$ cat config.mk
export PLATFORM = ihp-sg13g2
export DESIGN_NAME = fft_sample_packer
export DESIGN_NICKNAME = d
export VERILOG_FILES = /design/src/rtl/fft_stream_pkg.sv /design/src/rtl/fft_frame_counter.sv /design/src/rtl/fft_sample_packer.sv
export SDC_FILE = /design/constraint.sdc
export NUM_CORES = 1
export LEC_CHECK = 0
export BUFFER_PORTS_ARGS = -buffer_cell sg13g2_buf_2
export CELL_PAD_IN_SITES_DETAIL_PLACEMENT = 1
export CELL_PAD_IN_SITES_GLOBAL_PLACEMENT = 2
export CORE_UTILIZATION = 32
export CTS_BUF_LIST = sg13g2_buf_8
export CTS_CLUSTER_SIZE = 8
export DETAILED_ROUTE_END_ITERATION = 8
export PLACE_DENSITY = 0.68
export SETUP_SLACK_MARGIN = 0.3
export SYNTH_ARGS = -nofsm -noshare
export SYNTH_HDL_FRONTEND = slang
export SYNTH_SLANG_ARGS = --single-unit
$ cat constraint.sdc
create_clock -name clk -period 3.4 [get_ports clk]
set_input_delay 0.51 -clock clk [delete_from_list [all_inputs] [get_ports clk]]
set_output_delay 0.51 -clock clk [all_outputs]
set_load 0.1 [all_outputs]
$ cat src/rtl/fft_stream_pkg.sv
// Shared definitions for the FFT/IFFT input streaming path.
// Lane-state encoding, fixed stream widths and beat-counter sizing.
package fft_stream_pkg;

    localparam int unsigned SAMPLE_WIDTH = 32;
    localparam int unsigned BEAT_WIDTH   = 64;

    typedef enum logic {
        EMPTY = 1'b0,
        HALF  = 1'b1
    } lane_state_t;

    function automatic int unsigned beat_cnt_width(input int unsigned points);
        return $clog2(points / 2);
    endfunction

endpackage

$ cat src/rtl/fft_frame_counter.sv
// Per-frame beat counter with terminal flag, resync clear and a wrapping
// completed-frame counter.
module fft_frame_counter #(
    parameter int unsigned FFT_POINTS = 1024,
    parameter int unsigned FCNT_WIDTH = 16
) (
    input  logic                  clk,
    input  logic                  rst_n,
    input  logic                  beat_load,
    input  logic                  resync,
    output logic                  terminal,
    output logic [FCNT_WIDTH-1:0] frame_cnt
);
    import fft_stream_pkg::*;

    localparam int unsigned CW = beat_cnt_width(FFT_POINTS);
    localparam logic [CW-1:0] TERM = CW'(FFT_POINTS / 2 - 1);

    logic [CW-1:0] beat_cnt;
    logic          frame_end;

    assign terminal  = (beat_cnt == TERM);
    // A frame closes either by count or by an upstream marker forcing resync.
    assign frame_end = beat_load && (terminal || resync);

    always_ff @(posedge clk or negedge rst_n) begin
        if (!rst_n) begin
            beat_cnt  <= '0;
            frame_cnt <= '0;
        end else begin
            if (frame_end) begin
                beat_cnt  <= '0;
                frame_cnt <= frame_cnt + FCNT_WIDTH'(1);
            end else if (resync) begin
                beat_cnt <= '0;
            end else if (beat_load) begin
                beat_cnt <= beat_cnt + CW'(1);
            end
        end
    end

endmodule

$ cat src/rtl/fft_sample_packer.sv
// Packs pairs of 32-bit complex samples into 64-bit beats, marks frame ends
// by count and resynchronises on upstream frame-marker mismatches.
module fft_sample_packer #(
    parameter int unsigned SAMPLE_WIDTH = fft_stream_pkg::SAMPLE_WIDTH,
    parameter int unsigned BEAT_WIDTH   = fft_stream_pkg::BEAT_WIDTH,
    parameter int unsigned FFT_POINTS   = 1024,
    parameter int unsigned FCNT_WIDTH   = 16
) (
    input  logic                    clk,
    input  logic                    rst_n,
    input  logic                    s_valid,
    output logic                    s_ready,
    input  logic [SAMPLE_WIDTH-1:0] s_data,
    input  logic                    s_last,
    output logic                    m_valid,
    input  logic                    m_ready,
    output logic [BEAT_WIDTH-1:0]   m_data,
    output logic                    m_last,
    output logic                    frame_err,
    output logic [FCNT_WIDTH-1:0]   frame_cnt
);
    import fft_stream_pkg::*;

    lane_state_t             state, state_nxt;
    logic [SAMPLE_WIDTH-1:0] lane0;
    logic                    out_free;
    logic                    accept;
    logic                    load_beat;
    logic                    terminal;
    logic [BEAT_WIDTH-1:0]   beat_nxt;
    logic                    last_nxt;
    logic                    err_nxt;

    assign out_free = !m_valid || m_ready;
    // An early marker in EMPTY emits a beat at once, so it also needs out_free.
    assign s_ready   = rst_n && (((state == EMPTY) && !s_last) || out_free);
    assign accept    = s_valid && s_ready;
    assign load_beat = accept && ((state == HALF) || s_last);

    fft_frame_counter #(
        .FFT_POINTS (FFT_POINTS),
        .FCNT_WIDTH (FCNT_WIDTH)
    ) u_frame_counter (
        .clk       (clk),
        .rst_n     (rst_n),
        .beat_load (load_beat),
        .resync    (accept && s_last),
        .terminal  (terminal),
        .frame_cnt (frame_cnt)
    );

    always_comb begin
        state_nxt = state;
        beat_nxt  = {{SAMPLE_WIDTH{1'b0}}, s_data};
        last_nxt  = terminal || s_last;
        err_nxt   = 1'b0;
        if (state == HALF) begin
            beat_nxt = {s_data, lane0};
        end
        if (accept) begin
            // Mismatch whenever the marker disagrees with "final sample by count".
            err_nxt = (s_last != ((state == HALF) && terminal));
            if (state == HALF) begin
                state_nxt = EMPTY;
            end else if (!s_last) begin
                state_nxt = HALF;
            end
        end
    end

    always_ff @(posedge clk or negedge rst_n) begin
        if (!rst_n) begin
            state     <= EMPTY;
            lane0     <= '0;
            m_valid   <= 1'b0;
            m_data    <= '0;
            m_last    <= 1'b0;
            frame_err <= 1'b0;
        end else begin
            state     <= state_nxt;
            frame_err <= err_nxt;
            if (accept && (state == EMPTY) && !s_last) begin
                lane0 <= s_data;
            end
            if (load_beat) begin
                m_valid <= 1'b1;
                m_data  <= beat_nxt;
                m_last  <= last_nxt;
            end else if (m_ready) begin
                m_valid <= 1'b0;
            end
        end
    end

endmodule

After elaboration in Yosys (flattened, before gate mapping)
Cells that the tools add are included.
{ "totals": {"out_inout_bits": 84, "reg_bits": 125} }
{ "classes": {"muxes": 9, "bitwise": 1, "n_reduce_logical": 18, "n_eq_ne": 2, "n_addsub": 2} }
{ "op_table": {"columns": ["cell", "count"], "rows": [
  ["$mux 64", 1],
  ["$mux 9", 3],
  ["$add 16x1->16 const B", 1],
  ["$add 9x1->9 const B", 1],
  ["$eq 9x9->1 const B", 1],
  ["$logic_and 1x1->1", 9],
  ["$logic_or 1x1->1", 5],
  ["$mux 1", 5],
  ["$reduce_bool 3->1", 1],
  ["$logic_not 1->1", 2],
  ["$reduce_bool 2->1", 1],
  ["$ne 1x1->1", 1],
  ["$not 1->1", 1]
]} }

Logic depth before layout (Yosys ltp)
Gate-level depths: netlist of the first run.
{ "depth": {"depth_word": 9, "ltp_mapped": 8, "ltp_nobuf": 5} }

Hierarchy
From an unflattened synthesis of the first run, not the netlist that was laid out.
{ "hier_totals": {"hier_cells": 436, "area_unflattened_um2": 9973.8} }
{ "modules_own_cells": {"columns": ["mod", "seq_area_each_um2", "area_per_inst_um2", "cells_per_inst", "instances"], "rows": [
  ["fft_sample_packer", 4898.9, 7921.7, 336, 1],
  ["fft_frame_counter", 1224.7, 2052.1, 100, 1]
]} }

Worst setup path before layout of the first run
OpenSTA, ideal clock, no wires.
{ "synth_timing": {"path_kind": "input to output", "start": "input s_last", "end": "output s_ready", "path_slack_ns": 1.474, "cell_stages": 4, "arrival_ns": 1.416, "path_cell_list": "buf_1 nor2_1 nor2_1 nor2b_1"} }
{ "synth_via": {"elab_chain_cells": 4} }
{ "synth_lines": {"columns": ["element", "line_no", "text"], "rows": [
  ["start, declared", "fft_sample_packer.sv:14", "input logic s_last,"],
  ["$logic_not 1->1", "fft_sample_packer.sv:36", "assign s_ready = rst_n && (((state == EMPTY) && !s_last) || out_free);"],
  ["$logic_and 1x1->1", "fft_sample_packer.sv:36", null],
  ["$logic_or 1x1->1", "fft_sample_packer.sv:36", null],
  ["$logic_and 1x1->1", "fft_sample_packer.sv:36", null],
  ["end, declared", "fft_sample_packer.sv:12", "output logic s_ready,"]
]} }
Every way passes these cells.

Final worst setup path of the first run
{ "layout_timing": {"start": "input rst_n", "end": "output s_ready"} }
{ "layout_via": {"elab_chain_cells": 1} }
{ "layout_lines": {"columns": ["element", "line_no", "text"], "rows": [
  ["start, declared", "fft_sample_packer.sv:10", "input logic rst_n,"],
  ["$logic_and 1x1->1", "fft_sample_packer.sv:36", null]
]} }
Every way passes these cells.

==> key figures, run 1 <==
Run status
  • Run status: finished, violations left
  • Violations in the final reports: fanout limit

Min path
  • Terminating pin of the worst hold path: m_data[29]
  • Cell depth of the worst min-delay path: 2
  • Start point of the worst min-delay path: m_data[29]
  • Path class of the lowest-slack min-delay path: flip-flop to flip-flop

Pwr
  • Max VDD drop: 3.76 mV
  • Pleak: about 1100 nW
  • Areal power density over the cells: ~450 nW/um2

Clock tree
  • Clk Latency, worst-skew pair: 0.30 ns
  • TritonCTS Buffers: 49
  • Maximum level of the CTS H-tree: 5
  • Number of buffers on the longest clock path: 3
  • Reg clk slew, reported paths: 0.02 ns
  • TritonCTS Sinks: 125
  • Post-cts hold buffer count: 0
  • CTS Root Cell: buf_8
  • Clock tree from TritonCTS: built
  • Total setup buffers inserted after CTS: 0
  • Quantity of gates resized following cts: 0

Floorplanning
  • Core area: around 30,000 um2
  • Die footprint: 43,700 um2
  • Effective utilization at floorplan: 0.328
  • I/O pin total: 121
  • TAP cells: 0
  • Die W: between 200 and 250 um
  • Row cnt: 45
  • Vertical die dimension: roughly 210 um

STA
  • Worst slew margin relative to its limit: 0.865
  • Max Clock Freq: 0.551 GHz
  • Sum of negative setup slack: 0 ns
  • Setup repair after global routing missed its margin: no
  • Number of max-fanout violations in the final report: 1
  • Count of final setup violators: 0
  • Post-route fraction of the period consumed by the critical path: 0.533
  • Hold violation count in the final report: 0
  • Final count of pins violating max slew: 0
  • Setup Skew: 0.00440 ns
  • Min Clock Period, post-route: 1.81 ns
  • Least-Margin Pin Slew: 0.339 ns

Setup path
  • Startpoint type of the worst setup path: input pin
  • CP Data Required Time: between 2 and 3 ns
  • Endpoint of the lowest-slack register-to-register path: m_data[40]
  • Critical path buffer and inverter count: 3
  • Critical R2R Launch: state
  • Cell mode on critical path: buf_2
  • FF-to-FF setup slack: 1.77 ns
  • Slowest cell on the critical path: buf_2
  • WP data arrival: 1.30 ns
  • Critical path's largest stage delay: 0.25 ns
  • Peak fanout along the critical path: 8
  • Worst r2r path cells: 8
  • Worst setup EP type: output port
  • Cell Chain, Critical Path: buf_2 > buf_1 > nor2b_1 > buf_2
  • Family with the most delay on the worst path: buffers and inverters
  • Worst setup path category: input pin to output port

Global route
  • Total gr overflow: 0
  • Maximum number of pins on one net before global-route repair: 17
  • Busiest metal layer after global routing: Metal2
  • Initial antenna violation count: 0
  • Global-route Metal2 utilization: 0.161
  • Combined global-route utilization of all metal layers: 0.0634
  • Metal4 demand-to-capacity share in global routing: 0
  • Number of global-route vias before repair: 4,515
  • Metal3 Track Usage GR: 0.0996
  • Global-route wire length before repair: between 30,000 and 40,000 um

Routing
  • Total number of vias: 4,030
  • Router iterations before antenna repair: 4
  • Wire length after detailed routing: 20,400 um
  • Routed Antenna Nets: 0
  • DR DRC count: 0
  • Initial drt markers: between 100 and 150
  • Via-to-Cell Ratio: 5.93
  • Post-detailed-route wirelength per cell: roughly 30 um

Logic synthesis
  • Synthesis-stage register bit count: 125
  • Number of nets produced by synthesis: between 500 and 600
  • Total number of yosys warnings: 1
  • Top cell types by occurrence after synthesis: dfrbpq_1, nand2_1, o21ai_1
  • Multiplexer fraction of the synthesized cell area: 0.0639
  • Fraction of post-synthesis cell area in the top cell type by area: 0.632
  • Post-synthesis average cell area: between 20 and 25 um2
  • Largest cells by area after synthesis: dfrbpq_1, mux2_1, o21ai_1, a22oi_1, a21oi_1
  • Most used DFF post-synth: dfrbpq_1
  • Sequential share of the synthesized area: 0.632
  • Main combinational cell family by area after synthesis: compound AO/OA/AOI/OAI gates
  • Area of the mapped netlist: 9690 um2
  • Syn Inst Count: about 480
  • Post-synthesis cell type with the largest combined area: dfrbpq_1
  • Xor-xnor portion of the synthesized cell area: 0.0240
  • Most frequent cell after synthesis: dfrbpq_1
  • Post-synthesis share of cell area spent on and, or, nand and nor gates: 0.111
  • Count of cell types in the netlist: 28
  • Post-synthesis compound-gate area fraction: 0.116

Flow run
  • Max Cap Violations: 0

Finish
  • Fraction of final layout cells with drive strength greater than 1: 0.253
  • Antenna diode instance count: 0
  • Fillers: just under 2,000
  • Post-synthesis to final-layout area growth: 24.4%
  • Non-filler instance count after layout: 680
  • Nets: 716

Place
  • Placer congestion estimate: ~0.52
  • Hpwl dp: 15,600 um
  • Cell count after placement: 628
  • Count of port buffers added during placement: 120
final cells by class:
| type | count | area, um2 | area share |
|---|---|---|---|
| clock inverter | 3 | 16.3 | 0.00135 |
| timing repair buffer | 180 | 1520 | 0.126 |
| sequential | 125 | 6120 | 0.508 |
| inverter | 34 | 185 | 0.0153 |
| clock buffer | 49 | 1160 | 0.0959 |
| multi-input combinational | 289 | 3050 | 0.253 |
stage by stage:
| stage | utilization | power (mW) | area, um2 | setup WS, ns | hold WS, ns |
|---|---|---|---|---|---|
| after floorplan | - | 3.56 | 9690 | 1.47 | 0.266 |
| after global placement | 0.368 | 3.86 | 10900 | 1.37 | 0.272 |
| after detailed placement | 0.368 | 3.89 | 10900 | 1.31 | 0.276 |
| after CTS | 0.408 | 5.46 | 12100 | 1.55 | 0.283 |
| after global routing | 0.408 | 5.61 | 12100 | 1.51 | 0.294 |
| final | 0.408 | 5.41 | 12100 | 1.59 | 0.279 |
logic make-up after synthesis:
| family | Yosys count |
|---|---|
| AO/OA/AOI/OAI | 116 |
| XOR/XNOR | 16 |
| buffers and inverters | 68 |
| flip-flops | 125 |
| multiplexers | 34 |
| AND/OR/NAND/NOR | 123 |
cell usage in the layout (no fill, tap or decap), drive strengths merged, types with 2 or more instances in the layout:
cell / count
buf: 229
dfrbpq: 125
nand2: 45
o21ai: 44
a21oi: 38
inv: 37
nor2b: 34
mux2: 34
a22oi: 32
xnor2: 15
nand3: 9
nand4: 9
nor2: 9
and4: 6
and2: 4
nand2b: 3
a21o: 2
worst reg2reg max path, stage by stage, from the launching register on:
cell      delay (ns)
dfrbpq_1        0.30
or2_1           0.14
nand4_1         0.31
buf_1           0.20
buf_1           0.14
buf_1           0.13
buf_1           0.15
a22oi_1         0.11
inv_1           0.04
flip-flops by register name (all words and copies together), names as in the netlist:
register	cells
lane0	32
u_frame_counter.beat_cnt	9
u_frame_counter.frame_cnt	16
frame_err	1
state	1
m_last	1
m_data	64
m_valid	1
per-layer routing:
layer	wire length (um)	up-vias
Metal5	0	-
Metal4	63	0
Metal3	8850	18
Metal2	11500	1869
Metal1	-	2143
power breakdown:
| part | total [mW] | internal (mW) | switching (mW) |
|---|---|---|---|
| logic | 1.27 | 0.280 | 0.994 |
| clock network | 1.55 | 1.05 | 0.498 |
| registers | 2.58 | 2.44 | 0.136 |
| total | 5.41 | 3.78 | 1.63 |
worst max-delay path by stage:
stage,startpoint,to,depth (start not counted)
final,rst_n,s_ready,4
after global routing,rst_n,lane0[20],7
after CTS,rst_n,s_ready,4
after detailed placement,rst_n,lane0[19],7
after global placement,rst_n,lane0[18],7
after floorplan,s_last,s_ready,4
(Power assumes the default switching activity.)
==> run 2: changes to the inputs <==
--- a/config.mk
+++ b/config.mk
@@ -5,6 +5,7 @@
 export SDC_FILE = /design/constraint.sdc
 export NUM_CORES = 1
 export LEC_CHECK = 0
+export ABC_AREA = 1
 export BUFFER_PORTS_ARGS = -buffer_cell sg13g2_buf_2
 export CELL_PAD_IN_SITES_DETAIL_PLACEMENT = 1
 export CELL_PAD_IN_SITES_GLOBAL_PLACEMENT = 2
@@ -12,7 +13,7 @@
 export CTS_BUF_LIST = sg13g2_buf_8
 export CTS_CLUSTER_SIZE = 8
 export DETAILED_ROUTE_END_ITERATION = 8
-export PLACE_DENSITY = 0.68
+export PLACE_DENSITY = 0.72
 export SETUP_SLACK_MARGIN = 0.3
 export SYNTH_ARGS = -nofsm -noshare
 export SYNTH_HDL_FRONTEND = slang
==> constraint.sdc (replaced) <==
create_clock -name clk -period 1.5 [get_ports clk]
set_input_delay 0.225 -clock clk [delete_from_list [all_inputs] [get_ports clk]]
set_output_delay 0.225 -clock clk [all_outputs]
set_load 0.1 [all_outputs]
==> key figures, run 2 <==
Setup path
  • WP data arrival: 1.57 ns
  • Critical path's largest stage delay: 0.20 ns
  • Family with the most delay on the worst path: simple AND/OR/NAND/NOR gates
  • Peak fanout along the critical path: 4
  • Cell Chain, Critical Path: nand2_2 > nor3_2 > nand3_1 > nor2b_2 > nand3_1 > a21oi_2 > buf_2 > nand3_1 > xnor2_1
  • Cell mode on critical path: nand3_1
  • Worst setup path category: flip-flop to flip-flop
  • Startpoint type of the worst setup path: flip-flop
  • CP Data Required Time: about 1.7 ns
  • Critical path buffer and inverter count: 1
  • Slowest cell on the critical path: a21oi_2
  • Worst setup EP type: flip-flop

Finish
  • Top library cells by usage in the layout, fill and taps aside: buf_2, dfrbpq_1, buf_1, buf_8, o21ai_1
  • Non-filler instance count after layout: 806
  • Top reg by flops: m_data
  • Fraction of final layout cells with drive strength greater than 1: 0.347
  • Post-synthesis to final-layout area growth: 43.1%
  • Largest registers ranked by flip-flop count: m_data: 64 flops, lane0: 32 flops, u_frame_counter.frame_cnt: 16 flops
  • Final std cell area, no fill: ~14,000 um2
  • FF+latch area: 6130 um2
  • Nets: 841
  • Largest register FFs: 64
  • Antenna diode instance count: 0
  • Fillers: a little over 2,000
  • Area of the multi-input gates: 3390 um2
  • Most common cell after layout, fill and taps aside: buf_2

STA
  • Min Clock Period, post-route: between 1 and 1.5 ns
  • Setup Skew: 0.00856 ns
  • Hold violation count in the final report: 0
  • Max Clock Freq: 0.716 GHz
  • Setup repair after global routing missed its margin: yes
  • Number of max-fanout violations in the final report: 1
  • Final count of pins violating max slew: 0
  • Worst slew margin relative to its limit: 0.904
  • Count of final setup violators: 0
  • Least-Margin Pin Slew: 0.241 ns
  • Sum of negative setup slack: 0 ns
  • Post-route fraction of the period consumed by the critical path: 0.931

Logic synthesis
  • Syn Inst Count: 522
  • Area of the mapped netlist: 9890 um2
  • Sequential share of the synthesized area: 0.619
  • Fraction of post-synthesis cell area in the top cell type by area: 0.619
  • Most frequent cell after synthesis: dfrbpq_1
  • Largest cells by area after synthesis: dfrbpq_1, o21ai_1, mux2_1, nand2_1, a21o_1
  • Post-synthesis average cell area: about 19 um2
  • Post-synthesis cell type with the largest combined area: dfrbpq_1
  • Number of nets produced by synthesis: 559
  • Most used DFF post-synth: dfrbpq_1
  • Total number of yosys warnings: 1
  • Count of cell types in the netlist: 26
  • Synthesis-stage register bit count: approximately 130
  • Top cell types by occurrence after synthesis: dfrbpq_1, nand2_1, o21ai_1

Place
  • Cell count after placement: approximately 690
  • Placer congestion estimate: 0.525
  • Area of placed instances: 11,400 um2
  • Hpwl dp: 16,400 um
  • Count of port buffers added during placement: between 100 and 150

Global route
  • Initial antenna violation count: 0
  • Combined global-route utilization of all metal layers: 0.0676
  • Number of global-route vias before repair: 4,949
  • Global-route wire length before repair: between 30,000 and 40,000 um
  • Maximum number of pins on one net before global-route repair: 17
  • Total gr overflow: 0

Floorplanning
  • Effective utilization at floorplan: 0.325
  • Die W: 211 um
  • Die footprint: 44,400 um2
  • Row cnt: 46
  • Core area: 30,500 um2
  • I/O pin total: 121
  • TAP cells: 0
  • Vertical die dimension: roughly 210 um

Min path
  • Path class of the lowest-slack min-delay path: input pin to flip-flop

Routing
  • Via-to-Cell Ratio: 5.57
  • Router iterations before antenna repair: 4
  • DR DRC count: 0
  • Post-detailed-route wirelength per cell: 28.2 um
  • Initial drt markers: 157
  • Routed Antenna Nets: 0
  • Wire length after detailed routing: 22,800 um
  • Total number of vias: 4,493

Pwr
  • Areal power density over the cells: ~920 nW/um2
  • Max VDD drop: ~9.5 mV
  • Pleak: 1060 nW

Clock tree
  • Maximum level of the CTS H-tree: 5
  • Clk Latency, worst-skew pair: ~0.30 ns
  • Number of buffers on the longest clock path: 3
  • TritonCTS Buffers: between 40 and 50
  • CTS Root Cell: buf_8
  • Reg clk slew, reported paths: approximately 0.030 ns
  • Clock tree from TritonCTS: built
  • TritonCTS Sinks: between 100 and 150

Run status
  • Violations in the final reports: fanout limit
  • Run status: finished, violations left

Flow run
  • Max Cap Violations: 0
run 2: worst paths after layout:
path | from | to | slack, ns | depth (start not counted)
worst max-delay path | u_frame_counter.beat_cnt[0] | u_frame_counter.frame_cnt[7] | 0.10 | 9
worst min-delay path | m_ready | m_valid | 0.13 | 3
worst max register to register | u_frame_counter.beat_cnt[0] | u_frame_counter.frame_cnt[7] | 0.10 | 9
worst min register to register | u_frame_counter.frame_cnt[15] | u_frame_counter.frame_cnt[15] | 0.27 | 1
max in group asynchronous | rst_n | m_data[47] | 0.44 | 5
min in group asynchronous | rst_n | u_frame_counter.beat_cnt[7] | 0.25 | 2
run 2: area by class of cell:
type,count,area share
Inverter,51,0.0214
Multi-Input combinational cell,315,0.239
Timing Repair Buffer,262,0.223
Clock inverter,4,0.00154
Clock buffer,49,0.0817
Sequential cell,125,0.433
run 2: cells by family after synthesis:
logic type / after synthesis / synth area share
AO/OA/AOI/OAI: 114 / 0.117
buffers and inverters: 82 / 0.0548
multiplexers: 32 / 0.0587
flip-flops: 125 / 0.619
XOR/XNOR: 13 / 0.0191
AND/OR/NAND/NOR: 156 / 0.131
run 2: timing repair:
item	4_1_cts	5_1_grt
gates resized for setup	58	81
setup endpoints to repair	113	115
hold buffers	0	0
setup buffers	43	25
pin swaps	18	20
hold endpoints to repair	0	0
run 2: metrics by stage:
| stage | power (mW) | util | hold slack (ns) | setup slack, ns |
|---|---|---|---|---|
| global placement | 9.34 | 0.374 | 0.276 | 0.0689 |
| global route | 13.6 | 0.465 | 0.115 | -0.00628 |
| finish | 13.1 | 0.465 | 0.128 | 0.103 |
| floorplan | 8.53 | - | 0.262 | -0.210 |
| CTS | 13.1 | 0.437 | 0.101 | 0.182 |
| detailed placement | 9.39 | 0.375 | 0.282 | -0.257 |
run 2: metal layers:
layer	up-vias	routed length, um	track usage
Metal2	2078	12300	0.160
Metal1	2407	-	-
Metal5	-	0	0
Metal3	8	10500	0.115
Metal4	0	19	0
run 2: where the power goes:
group,switching (mW),internal (mW),total [mW]
Combinational,2.63,0.950,3.58
Clock,1.13,2.39,3.52
Sequential,0.317,5.67,5.99
run 2: worst min-delay path: cells and delay by family:
family / cells / cell delay (ns)
AND/OR/NAND/NOR: 2 / 0.10
buffers and inverters: 1 / 0.06
